$ cat src/rtl/oak_const_streamer.sv
// oak_const_streamer: snapshots the five L1 constants on start and emits them as one
// framed 32-bit word stream (header, 9 data words, optional XOR checksum). Build option: OAK_STREAM_CSUM_EN.
//
// state | meaning
// IDLE  | no frame in flight, waiting for start
// HDR   | presenting header {MAGIC, seq_num, 8'd9}
// DATA  | presenting data word r_idx (0..8) from the snapshot
// CSUM  | presenting XOR checksum of the data words (OAK_STREAM_CSUM_EN only)

module oak_const_streamer #(
   parameter logic [15:0] MAGIC    = 16'h0AC0,
   parameter bit          HI_FIRST = 1'b1
) (
   input  logic        clk,
   input  logic        rst,
   input  logic [63:0] phi,
   input  logic [63:0] pi,
   input  logic [63:0] e,
   input  logic [63:0] trinity,
   input  logic [31:0] phoenix_id,
   input  logic        start,
   output logic [31:0] tdata,
   output logic        tvalid,
   input  logic        tready,
   output logic        tlast,
   output logic        busy,
   output logic        frame_done,
   output logic [7:0]  seq_num
);

   typedef enum logic [1:0] {
      S_IDLE = 2'd0,
      S_HDR  = 2'd1,
      S_DATA = 2'd2,
      S_CSUM = 2'd3
   } state_t;

   state_t      r_state;
   state_t      w_state_nxt;
   logic [3:0]  r_idx;
   logic [63:0] r_phi;
   logic [63:0] r_pi;
   logic [63:0] r_e;
   logic [63:0] r_trinity;
   logic [31:0] r_phoenix_id;
   logic [7:0]  r_seq;
   logic        r_frame_done;
`ifdef OAK_STREAM_CSUM_EN
   logic [31:0] r_csum;
`endif

   logic [63:0] w_const;
   logic        w_take_hi;
   logic [31:0] w_data_word;
   logic [31:0] w_tdata;
   logic        w_tlast;
   logic        w_tvalid;
   logic        w_hs;
   logic        w_capture;
   logic        w_frame_end;

   // Data order: idx[2:1] picks the constant, idx[0] picks which half goes first.
   always_comb begin
      w_const = r_phi;
      case (r_idx[2:1])
         2'd0:    w_const = r_phi;
         2'd1:    w_const = r_pi;
         2'd2:    w_const = r_e;
         default: w_const = r_trinity;
      endcase
   end

   assign w_take_hi   = r_idx[0] ^ HI_FIRST;
   assign w_data_word = (r_idx == 4'd8) ? r_phoenix_id
                      : (w_take_hi ? w_const[63:32] : w_const[31:0]);

   assign w_tvalid    = (r_state != S_IDLE);
   assign w_hs        = w_tvalid && tready;
   assign w_capture   = (r_state == S_IDLE) && start;
   assign w_frame_end = w_hs && w_tlast;

   always_ff @(posedge clk or posedge rst) begin
      if (rst) begin
         r_state <= S_IDLE;
      end else begin
         r_state <= w_state_nxt;
      end
   end

   always_comb begin
      w_state_nxt = r_state;
      w_tdata     = 32'd0;
      w_tlast     = 1'b0;
      case (r_state)
         S_IDLE: begin
            if (start) begin
               w_state_nxt = S_HDR;
            end
         end
         S_HDR: begin
            w_tdata = {MAGIC, r_seq, 8'd9};
            if (tready) begin
               w_state_nxt = S_DATA;
            end
         end
         S_DATA: begin
            w_tdata = w_data_word;
`ifdef OAK_STREAM_CSUM_EN
            if (tready && (r_idx == 4'd8)) begin
               w_state_nxt = S_CSUM;
            end
`else
            w_tlast = (r_idx == 4'd8);
            if (tready && (r_idx == 4'd8)) begin
               w_state_nxt = S_IDLE;
            end
`endif
         end
`ifdef OAK_STREAM_CSUM_EN
         S_CSUM: begin
            w_tdata = r_csum;
            w_tlast = 1'b1;
            if (tready) begin
               w_state_nxt = S_IDLE;
            end
         end
`endif
         default: begin
            w_state_nxt = S_IDLE;
         end
      endcase
   end

   always_ff @(posedge clk or posedge rst) begin
      if (rst) begin
         r_idx        <= 4'd0;
         r_phi        <= 64'd0;
         r_pi         <= 64'd0;
         r_e          <= 64'd0;
         r_trinity    <= 64'd0;
         r_phoenix_id <= 32'd0;
         r_seq        <= 8'd0;
         r_frame_done <= 1'b0;
`ifdef OAK_STREAM_CSUM_EN
         r_csum       <= 32'd0;
`endif
      end else begin
         r_frame_done <= w_frame_end;
         if (w_frame_end) begin
            r_seq <= r_seq + 8'd1;
         end
         if (w_capture) begin
            r_phi        <= phi;
            r_pi         <= pi;
            r_e          <= e;
            r_trinity    <= trinity;
            r_phoenix_id <= phoenix_id;
`ifdef OAK_STREAM_CSUM_EN
            r_csum       <= 32'd0;
`endif
         end
         if (w_hs && (r_state == S_HDR)) begin
            r_idx <= 4'd0;
         end
         if (w_hs && (r_state == S_DATA)) begin
            r_idx <= r_idx + 4'd1;
`ifdef OAK_STREAM_CSUM_EN
            r_csum <= r_csum ^ w_data_word;
`endif
         end
      end
   end

   assign tdata      = w_tdata;
   assign tvalid     = w_tvalid;
   assign tlast      = w_tlast;
   assign busy       = w_tvalid;
   assign frame_done = r_frame_done;
   assign seq_num    = r_seq;

endmodule

$ cat config.mk
export PLATFORM = ihp-sg13g2
export DESIGN_NAME = oak_const_streamer
export DESIGN_NICKNAME = d
export VERILOG_FILES = /design/src/rtl/oak_const_streamer.sv
export SDC_FILE = /design/constraint.sdc
export NUM_CORES = 1
export LEC_CHECK = 0
export ABC_AREA = 1
export BUFFER_PORTS_ARGS = -buffer_cell sg13g2_buf_2
export CAP_MARGIN = 20
export CORE_ASPECT_RATIO = 0.8
export CORE_MARGIN = 20
export CORE_UTILIZATION = 30
export DETAILED_ROUTE_END_ITERATION = 8
export PLACE_DENSITY_LB_ADDON = 0.3
export SYNTH_ARGS = -nofsm -noshare
export SYNTH_HDL_FRONTEND = slang
export SYNTH_SLANG_ARGS = --single-unit
$ cat constraint.sdc
create_clock -name clk -period 10.4 [get_ports clk]
set_input_delay 0 -clock clk [delete_from_list [all_inputs] [get_ports clk]]
set_output_delay 0 -clock clk [all_outputs]
set_load 0.02 [all_outputs]
## After elaboration in Yosys (flattened, before gate mapping)

Index checks and enable logic that the tools add are counted.

| word-level totals | value |
|---|---|
| register bits after elaboration | 303 |
| word-level logic and storage cells | 41 |

| operators by class | value |
|---|---|
| $add $sub $neg | 2 |
| eq/ne operators | 8 |
| muxes and demuxes | 11 |
| reduce and logical (&&, ||, !) cells | 11 |

Operators by type and width:

| cell | count |
|---|---|
| 64-bit one-hot mux with 3 select lines | 1 |
| 32-bit two-way mux | 2 |
| 32-bit one-hot mux with 2 select lines | 1 |
| 8-bit by 1-bit adder with 8-bit output, second input constant | 1 |
| 4-bit two-way mux | 2 |
| 1-bit logical AND | 6 |
| 2-bit two-way mux | 3 |
| 2-bit inequality test, second input constant | 3 |
| 2-bit one-hot mux with 3 select lines | 1 |
| 4-bit by 1-bit adder with 4-bit output, second input constant | 1 |
| 2-bit by 1-bit equality test with 1-bit output, second input constant | 2 |
| 2-bit equality test, second input constant | 2 |
| 4-bit equality test, second input constant | 1 |
| 2-bit zero test | 2 |
| 2-bit nonzero test | 2 |
| 3-bit AND reduction | 1 |
| 1-bit two-way mux | 1 |

## Depth between registers and ports, before layout

Gate-level depths: netlist (run 1).

| depth | value |
|---|---|
| depth after elaboration | 5 |
| depth in mapped cells | 10 |
| gate-level depth less buffers | 7 |

## Least setup slack after synthesis (run 1)

Ideal clock, no wire load.

| path | value |
|---|---|
| path type | register -> register |
| start point | register r_idx[1] |
| end point | register r_seq[6] (netlist: seq_num[6]) |
| arrival | 0.837 ns |
| data required time | 10.275 ns |
| setup slack | 9.438 ns |
| stages on the path, launching flop included | 8 |
| clock period less this slack | 0.962 ns |
| cell sequence | dfrbpq_1 buf_8 nor2_2 buf_8 nand2_2 nor2_2 nand3_1 xnor2_1 |

| between the ends | value |
|---|---|
| longest elaborated chain between the ends | 3 |

Ends and longest elaborated chain:

| item | RTL line | text |
|---|---|---|
| start: declaration | 40 | `logic [3:0] r_idx;` |
| start signal: assignment | 166 | `r_idx <= r_idx + 4'd1;` |
| 4-bit equality test | 113 | `w_tlast = (r_idx == 4'd8);` |
| 1-bit two-way mux | 94 | `case (r_state)` |
| 1-bit logical AND | 80 | `assign w_frame_end = w_hs && w_tlast;` |
| via w_frame_end | 60 | `logic w_frame_end;` |
| end signal: assignment | 150 | `r_seq <= r_seq + 8'd1;` |
| end: declaration | 46 | `logic [7:0] r_seq;` |

The timed path passes the listed nets, and every way through them passes these cells.
A chain may end at the register's enable or synchronous reset.

## Worst setup path after layout (run 1)

| path | value |
|---|---|
| start point | register r_idx[1] |
| end point | output tdata[29] |

| between the ends | value |
|---|---|
| longest elaborated chain between the ends | 5 |

Ends and longest elaborated chain:

| item | RTL line | text |
|---|---|---|
| 2-bit equality test (tied with other cells) | 65 | `case (r_idx[2:1])` |
| 64-bit one-hot mux with 3 select lines | 65 |  |
| 32-bit two-way mux | 75 | `: (w_take_hi ? w_const[63:32] : w_const[31:0]);` |
| 32-bit two-way mux * | 74 | `assign w_data_word = (r_idx == 4'd8) ? r_phoenix_id` |
| 32-bit one-hot mux with 2 select lines * | 94 |  |
| end: declaration | 22 | `output logic [31:0] tdata,` |

Every way passes the cells marked *; elsewhere a longest branch is shown, timed or not.

==> results_dict.tcl, run 1 <==
set metrics [dict create \
    status "finished clean" \
    synthMuxAreaShare 0.1188 \
    synth_comb_area_leader "simple AND/OR/NAND/NOR gates" \
    cts_max_path_buffers 3 \
    synth.cell_area_um2 26430 \
    slew_viol_final 0 \
    cts_setup_buffers 0 \
    synth-simple-area-share 0.2005 \
    p_per_area_nw_per_um2 131.6 \
    r2r_start "r_state[1]" \
    setup_viol 0 \
    gr-total-overflow 0 \
    ys_types 25 \
    rsz0062_at_grt "no" \
    synth_compound_area_frac 0.05703 \
    dieArea_um2 113600 \
    worstSetupPathType "flop to primary output" \
    fmax_mhz 413.1 \
    cp.arrival_ps 2420 \
    worst_pin_slew_ps 335.5 \
    drtIter0Drc 607 \
    required_ps 10400 \
    finalCriticalPeriod_ps 2421 \
    place.gp.congestion 0.5248 \
    r2r_cells 11 \
    fin_crit_sh 0.2328 \
    antenna_left 0 \
    clock-sinks 303 \
    htreeDepth 3 \
    post_dp_cell_area_um2 30000 \
    syn_nets 1851 \
    vias_per_cell 5.754 \
    clk_root_buffer_cell "buf_16" \
    ys_warn_count 1 \
    numCtsBuffers 47 \
    hold_class "input port to asynchronous set/reset pin" \
    setup_tns_ps 0 \
    grt_pass1_vias 14238 \
    avgSynthCellArea_um2 16.95 \
    synth-xor-area-share 0.003295 \
    area_growth_pct 39.78 \
    insertion_delay_ps 270 \
    cellLeakagePower_nw 3375 \
    ioPinCount 336 \
    synth_seq_area_share 0.5616 \
    final_area_um2 36950 \
    metal3_length_um 33430 \
    ir_drop_mv 1.292 \
    synth-seq-cells 303 \
    track_usage 0.09425 \
    antenna_found_initial 0 \
    maxSlewHeadroom 0.8662 \
    hpwl_um 67610 \
    wl_metal4_um 2358 \
    grt_max_degree 9 \
    taps 0 \
    worst-r2r-setup-slack_ps 8250 \
    drt-pass1-iter-count 4 \
    drv_fanout 0 \
    top_layer_used "Metal5" \
    finalNetCount 2616 \
    num_vias 13377 \
    clk_pin_slew_ps 20 \
    core_area_um2 86510 \
    grt_pass1_wl_um 118300 \
    portBuffers 335 \
    start_util 0.3055 \
    postSynthCellCount 1559 \
    drc 0 \
    wl_metal2_um 47060 \
    cp-start-kind "flop" \
    insertedDiodeCount 0 \
    drt_wl_total_um 82880 \
    wl_per_cell_um 35.65 \
    cap_violations 0 \
    fp.dieW_um 371.9 \
    cts_tree "built" \
    critPathMaxFanout 8 \
    finalClockSkew_ps 4.861 \
    rows 69 \
    hold_violations 0 \
    end_kind "primary output" \
    r2r-end "r_e[62]" \
    die_h_um 305.5 \
    drive_above_1_share 0.1699 \
]
-- power by group --
group | switching (mW) | total, mW | internal [mW]
Combinational | 0.720 | 1.32 | 0.602
Clock | 0.358 | 1.05 | 0.686
Sequential | 0.169 | 2.49 | 2.32
Total | 1.25 | 4.86 | 3.61
-- critical path, stage by stage (launching register included) --
cell	delay, ps
dfrbpq_1	210
buf_1	190
buf_1	180
nand2_1	80
buf_1	240
buf_1	210
buf_1	200
buf_1	200
buf_1	200
nor2_1	70
a21oi_1	70
nand2_1	70
nand3_1	50
nand2_1	60
buf_2	100
-- kinds of logic after synthesis --
| family | after synthesis |
|---|---|
| flip-flops | 303 |
| buffers and inverters | 227 |
| multiplexers | 173 |
| AO/OA/AOI/OAI | 164 |
| AND/OR/NAND/NOR | 686 |
| XOR/XNOR | 6 |
-- cells in the final DEF (no fill, tap or decap), types with 3 or more instances in the layout --
| cell | instances |
|---|---|
| xnor2_1 | 5 |
| o21ai_1 | 4 |
| a21oi_1 | 151 |
| nor3_1 | 7 |
| nor2b_1 | 42 |
| buf_2 | 335 |
| mux2_1 | 173 |
| nor2_1 | 307 |
| inv_1 | 131 |
| buf_1 | 186 |
| nand2_1 | 210 |
| nor2_2 | 4 |
| a22oi_1 | 8 |
| nand2_2 | 3 |
| nand3_1 | 110 |
| dlygate4sd3_1 | 289 |
| dfrbpq_1 | 303 |
| buf_16 | 49 |
-- what timing repair did --
item,in CTS,in global routing
gates resized for setup,0,0
endpoints found under the hold margin,290,0
setup endpoints to repair,0,0
hold buffers,289,0
-- layer usage --
metal,vias up,global-route usage
Metal3,283,0.1376
Metal2,6271,0.2471
Metal5,-,0
Metal4,2,0.003712
Metal1,6821,-
-- flip-flops by register name, indices dropped and copies added (netlist names) --
| register | cells |
|---|---|
| frame_done | 1 |
| r_e | 64 |
| r_idx | 4 |
| r_phi | 64 |
| r_phoenix_id | 32 |
| r_pi | 64 |
| r_state | 2 |
| r_trinity | 64 |
| seq_num | 8 |
-- cell usage after synthesis --
cell type  number  area (µm²)
a21oi_1       151        1370
a21oi_2         1       14.52
a22oi_1         8       86.79
and2_1          1       9.072
buf_1          51       370.1
buf_2          35       317.5
buf_4           6       87.09
buf_8           2       47.17
dfrbpq_1      303       14840
inv_1         130       707.6
inv_2           2       14.52
inv_4           1       10.89
mux2_1        173        3139
nand2_1       210        1524
nand2_2         3       32.66
nand2b_1        1       9.072
nand3_1       110       997.9
nand4_1         1       10.89
nor2_1        307        2228
nor2_2          4       43.55
nor2b_1        42       381.0
nor3_1          7       63.50
o21ai_1         4       36.29
xnor2_1         5       72.58
xor2_1          1       14.52
-- worst max path at each step --
stage	start	to	slack, ps	depth (start not counted)
6_report	r_idx[1]	tdata[29]	7980	14
5_1_grt	r_idx[1]	tdata[25]	7620	14
4_1_cts	r_idx[1]	tdata[25]	7890	14
3_5_place_dp	r_state[1]	r_e[62]	8230	11
3_3_place_gp	r_state[1]	r_pi[62]	8260	11
2_1_floorplan	rst	frame_done	5080	1
-- metrics by stage --
step / hold slack, ps / power [mW] / setup slack [ps] / utilization / std cells
detailed placement: 173.7 / 3.755 / 8232 / 0.3468 / 1986
floorplan: 81.37 / 3.323 / 5083 / - / 1559
global route: 116.7 / 5.095 / 7625 / 0.4271 / 2325
global placement: 172.6 / 3.737 / 8262 / 0.3468 / 1986
finish: 136.7 / 4.862 / 7979 / 0.4271 / 2325
CTS: 104.3 / 4.880 / 7894 / 0.4271 / 2325
-- cell type report --
type                            count  area, µm²
Clock buffer                       49       2223
Clock inverter                      1      5.443
Fill cell                        5258      49560
Inverter                          133      733.0
Multi-Input combinational cell   1029      10030
Sequential cell                   303      14840
Timing Repair Buffer              810       9108
(Power assumes the default switching activity.)
==> run 2: changes to the inputs <==
--- a/config.mk
+++ b/config.mk
@@ -5,7 +5,7 @@
 export SDC_FILE = /design/constraint.sdc
 export NUM_CORES = 1
 export LEC_CHECK = 0
-export ABC_AREA = 1
+export ABC_AREA = 0
 export BUFFER_PORTS_ARGS = -buffer_cell sg13g2_buf_2
 export CAP_MARGIN = 20
 export CORE_ASPECT_RATIO = 0.8
==> constraint.sdc (replaced) <==
create_clock -name clk -period 2.24 [get_ports clk]
set_input_delay 0 -clock clk [delete_from_list [all_inputs] [get_ports clk]]
set_output_delay 0 -clock clk [all_outputs]
set_load 0.02 [all_outputs]
==> run 2 against run 1 <==
  * First-iteration DRC count up 0.33%
  * Combinational power increased to 5.0 times the previous value
  * Global-route usage down 1.5 points
  * Critical path type unchanged
  * Die area down 3.0%
  * Setup slack got worse by 7700 ps
  * Critical endpoint is now tdata[21]
  * Sequential power rose to 4.8 times the previous value
  * Sequential cell count is the same
  * Non-clock buffer count decreased by 29
  * Clock skew rose by 2.7 ps
  * Hold slack lost 52 ps
==> results_dict.tcl, run 2 <==
set metrics [dict create \
    status "finished clean" \
    wl_metal4_um 1730 \
    postLayoutCoreUtil 0.4249 \
    drt-pass1-iter-count 5 \
    cts_tree "built" \
    synth_area_leaders "dfrbpq_1 (58%), mux2_1 (21%), mux4_1 (8.7%)" \
    yosys-top-cells-count "dfrbpq_1 (303), mux2_1 (292), mux4_1 (58)" \
    synth.cell_area_um2 25540 \
    multiInputGateArea_um2 9506 \
    final_area_um2 35590 \
    wl_per_cell_um 39.99 \
    p_per_area_nw_per_um2 659.6 \
    cts-resized-gates 0 \
    place.gp.congestion 0.5082 \
    fp.dieW_um 366.2 \
    placed_cells 1362 \
    startpoint "r_idx[1]" \
    regArea_um2 14840 \
    synth_compound_area_frac 0.02783 \
    fin_crit_sh 0.8820 \
    worst_pin_slew_ps 488.1 \
    fmax_mhz 506.2 \
    hold_class "input port to asynchronous set/reset pin" \
    taps 0 \
    grt_max_degree 9 \
    drc 0 \
    dp_slack_ps 492.2 \
    cellLeakagePower_nw 3360 \
    hold_violations 0 \
    yosys.cell_count.top_type "dfrbpq_1" \
    ys.flop_type "dfrbpq_1" \
    metal3_length_um 28480 \
    cap_violations 0 \
    slew_viol_final 0 \
    setup_viol 0 \
    final_common_cell "buf_2" \
    r2r-end "r_phi[29]" \
    htreeDepth 3 \
    synth-seq-cells 303 \
    ys_types 30 \
    antenna_found_initial 0 \
    maxSlewHeadroom 0.8053 \
    fill_cells 4728 \
    synthMuxAreaShare 0.2940 \
    die_h_um 301.0 \
    worstSetupPathType "flop to primary output" \
    portBuffers 335 \
    vias_per_cell 6.132 \
    end_kind "primary output" \
    insertion_delay_ps 270 \
    r2r_cells 6 \
    final_cell_mix "buf_2 (348), dfrbpq_1 (303), mux2_1 (292)" \
    cts_max_path_buffers 3 \
    hold_buffers 283 \
    num_vias 10442 \
    cp.arrival_ps 1980 \
    crit_end "tdata[21]" \
    clk_pin_slew_ps 30 \
    drt_wl_total_um 68110 \
    hpwl_um 52540 \
    rsz0062_at_grt "no" \
    finalNetCount 1994 \
    grt_pass1_vias 11689 \
    drv_fanout 0 \
    wl_metal2_um 37900 \
    synth_comb_area_leader "multiplexers" \
    start_util 0.3048 \
    ys_warn_count 1 \
    drtIter0Drc 609 \
    synth-xor-area-share 0.004547 \
    clk_root_buffer_cell "buf_16" \
    area_growth_pct 39.38 \
    total_power_mw 23.48 \
    finalCriticalPeriod_ps 1976 \
    fin_ws_ps 264.3 \
    synth_seq_area_share 0.5813 \
    cts_setup_buffers 0 \
    insertedDiodeCount 0 \
    track_usage 0.07927 \
    dieArea_um2 110200 \
    hold_ws_ps 84.18 \
    post_dp_cell_area_um2 28610 \
    synth_top_cell_by_area "dfrbpq_1" \
    synth_top_area_frac 0.5813 \
    setup_tns_ps 0 \
    numCtsBuffers 47 \
    worst-r2r-setup-slack_ps 630 \
    antenna_left 0 \
    r2r_start "r_state[0]" \
    grt_pass1_wl_um 96240 \
    clock-sinks 303 \
    postSynthCellCount 944 \
    drive_above_1_share 0.2431 \
    critPathMaxFanout 8 \
    syn_nets 1236 \
    ioPinCount 336 \
    ir_drop_mv 18.63 \
    avgSynthCellArea_um2 27.05 \
    synth-simple-area-share 0.04583 \
    rows 68 \
    core_area_um2 83770 \
    finalClockSkew_ps 7.566 \
    required_ps 2240 \
    cp-start-kind "flop" \
    finalNonFillerCells 1703 \
    gr-total-overflow 0 \
]
[run 2: cell count changes in the layout (fill, tap and decap cells not counted), sizes merged, moves of 14 or more]
cell / before / now
nor2: 311 / 40
nand2: 213 / 21
a21oi: 152 / 20
inv: 134 / 10
mux2: 173 / 292
nand3: 110 / 18
mux4: 0 / 58
nor2b: 42 / 4
buf: 570 / 539
o21ai: 4 / 34
nor3: 7 / 21
[run 2: logic make-up (layout without fill, tap and decap cells)]
| logic type | after synthesis | in the layout |
|---|---|---|
| AO/OA/AOI/OAI | 73 | 73 |
| XOR/XNOR | 8 | 8 |
| buffers and inverters | 81 | 840 |
| flip-flops | 303 | 303 |
| multiplexers | 350 | 350 |
| AND/OR/NAND/NOR | 129 | 129 |
[run 2: area by class of cell]
type / instances / share of cell area
Inverter: 9 / 0.001529
Clock buffer: 49 / 0.06244
Sequential cell: 303 / 0.4170
Timing Repair Buffer: 781 / 0.2518
Clock inverter: 1 / 0.0001529
Multi-Input combinational cell: 560 / 0.2671
[run 2: how the worst min path moves through the flow]
stage	endpoint	cells past startpoint
finish	r_phoenix_id[10]	3
global route	r_phoenix_id[10]	3
CTS	r_trinity[60]	2
detailed placement	r_phi[46]	2
global placement	r_trinity[13]	2
floorplan	r_e[10]	1
[run 2: layer usage]
metal   GRT usage  part of all wire
Metal5          0                 0
Metal4   0.002624             0.025
Metal3     0.1217              0.42
Metal2     0.2009              0.56
[run 2: worst max-delay path, stage by stage (launching register included)]
cell      delay (ps)
dfrbpq_1         290
buf_1            350
buf_1            420
mux4_1           350
nor2_1           120
nor3_2            60
buf_2            100
[run 2: power breakdown]
group | switching [mW] | internal (mW)
Combinational | 2.79 | 3.86
Sequential | 1.04 | 10.9
Clock | 1.67 | 3.18
Total | 5.49 | 18.0
==> run 3: changes to the inputs <==
--- a/config.mk
+++ b/config.mk
@@ -13,6 +13,7 @@
 export CORE_UTILIZATION = 30
 export DETAILED_ROUTE_END_ITERATION = 8
 export PLACE_DENSITY_LB_ADDON = 0.3
+export RECOVER_POWER = 25
 export SYNTH_ARGS = -nofsm -noshare
 export SYNTH_HDL_FRONTEND = slang
 export SYNTH_SLANG_ARGS = --single-unit
==> run 3 against run 2 <==
  * Total power hardly changed
  * Core utilization hardly changed
  * Largest cell class unchanged
  * Clock-buffer cell count stayed put
  * Largest power group unchanged
==> results_dict.tcl, run 3 (synthesis results as in run 2) <==
set metrics [dict create \
    status "finished clean" \
    setup_tns_ps 0 \
    drc 0 \
    end_kind "primary output" \
    clock-sinks 303 \
    final_common_cell "buf_2" \
    cp.arrival_ps 1980 \
    postLayoutCoreUtil 0.4247 \
    power.internal_mw 17.98 \
    dieArea_um2 110200 \
    insertedDiodeCount 0 \
    cts_setup_buffers 0 \
    required_ps 2240 \
    finalNetCount 1994 \
    p_seq_frac 0.510 \
    hold_violations 0 \
    htreeDepth 3 \
    fin_ws_ps 259.9 \
    portBuffers 335 \
    fp.dieW_um 366.2 \
    drt-pass1-iter-count 5 \
    fill_cells 4729 \
    clk_pin_slew_ps 30 \
    taps 0 \
    maxSlewHeadroom 0.8058 \
    drv_fanout 0 \
    cts_max_path_buffers 3 \
    p_per_area_nw_per_um2 659.9 \
    track_usage 0.07927 \
    slew_viol_final 0 \
    antenna_left 0 \
    worstSetupPathType "flop to primary output" \
    top_layer_used "Metal4" \
    switching_share 0.2341 \
    rsz0062_at_grt "no" \
    wl_metal2_um 37910 \
    cellLeakagePower_nw 3360 \
    wl_per_cell_um 40.00 \
    clk_root_buffer_cell "buf_16" \
    gr-total-overflow 0 \
    insertion_delay_ps 270 \
    ir_drop_mv 18.54 \
    worst_pin_slew_ps 486.8 \
    core_area_um2 83770 \
    setup_viol 0 \
    rows 68 \
    drt_wl_total_um 68110 \
    cp-start-kind "flop" \
    drtIter0Drc 577 \
    metal3_length_um 28370 \
    finalCriticalPeriod_ps 1980 \
    final_cell_mix "buf_2 (343), dfrbpq_1 (303), mux2_1 (292)" \
    grt_pass1_wl_um 96240 \
    antenna_found_initial 0 \
    ioPinCount 336 \
    cap_violations 0 \
    hold_class "input port to asynchronous set/reset pin" \
    fmax_mhz 505.0 \
    grt_pass1_vias 11689 \
    p_switching_mw 5.497 \
    vias_per_cell 6.117 \
    finalClockSkew_ps 8.269 \
    start_util 0.3048 \
    wl_metal4_um 1828 \
    clkPwrFrac 0.207 \
    fin_crit_sh 0.8840 \
    cts_tree "built" \
    place.gp.congestion 0.5082 \
    critPathMaxFanout 8 \
    numCtsBuffers 47 \
    hpwl_um 52540 \
    area_growth_pct 39.33 \
    dp_slack_ps 492.2 \
    grt_max_degree 9 \
    combinationalPowerShare 0.283 \
    die_h_um 301.0 \
    drive_above_1_share 0.2396 \
    num_vias 10418 \
]
## run 3: cell types whose count changed in the layout (fill, tap and decap cells not counted)
| cell | before | now |
|---|---|---|
| buf_2 | 348 | 343 |
| inv_1 | 9 | 10 |
| buf_1 | 140 | 145 |
| inv_4 | 1 | 0 |
## run 3: area by class of cell
type | instances | area [µm²] | share of cell area
repair buffers | 781 | 8954 | 0.2517
clock buffers | 49 | 2223 | 0.06247
flip-flops and latches | 303 | 14840 | 0.4172
clock inverters | 1 | 5.443 | 0.0001530
inverters | 9 | 48.99 | 0.001377
multi-input cells | 560 | 9506 | 0.2672
## run 3: worst max-delay path, cell delays in order, from the launching register on
cell and delay (ps):
dfrbpq_1 290, buf_1 350, buf_1 420, mux4_1 350, nor2_1 120, nor3_2 60
buf_2 100
## run 3: what timing repair did
action	in CTS	in global routing
hold endpoints to repair	291	8
gates resized for setup	0	0
hold buffers	283	8
## run 3: stage by stage
stage | instances | hold slack, ps | total power [mW] | instance area, µm²
2_1_floorplan | 944 | 131.2 | 16.62 | 25540
3_3_place_gp | 1362 | 192.1 | 18.48 | 28610
3_5_place_dp | 1362 | 192.7 | 18.44 | 28610
4_1_cts | 1695 | -84.49 | 23.66 | 35460
5_1_grt | 1703 | 237.6 | 24.48 | 35580
6_report | 1703 | 236.0 | 23.48 | 35580
## run 3: routing by layer
layer | vias to the layer above | GRT usage
Metal5 | - | 0
Metal4 | 0 | 0.002624
Metal3 | 194 | 0.1217
Metal2 | 4934 | 0.2009
Metal1 | 5290 | -
## run 3: final timing paths
kind	startpoint	end	slack (ps)	cells past startpoint
max	r_idx[1]	tdata[21]	260	6
min	rst	r_phoenix_id[10]	240	3
max reg2reg	r_state[0]	r_phi[29]	650	6
min reg2reg	seq_num[7]	seq_num[7]	300	1
max in group asynchronous	rst	r_phoenix_id[2]	1170	6
min in group clk	e[7]	r_e[7]	280	3
## run 3: power by group through the flow
stage                     sequential, mW  combinational [mW]  clock (mW)
after floorplan                     11.6                5.03           0
after global placement              12.1                6.34           0
after detailed placement            12.0                6.39           0
after CTS                           12.0                6.74        4.90
after global routing                12.2                7.20        5.08
final                               12.0                6.65        4.85
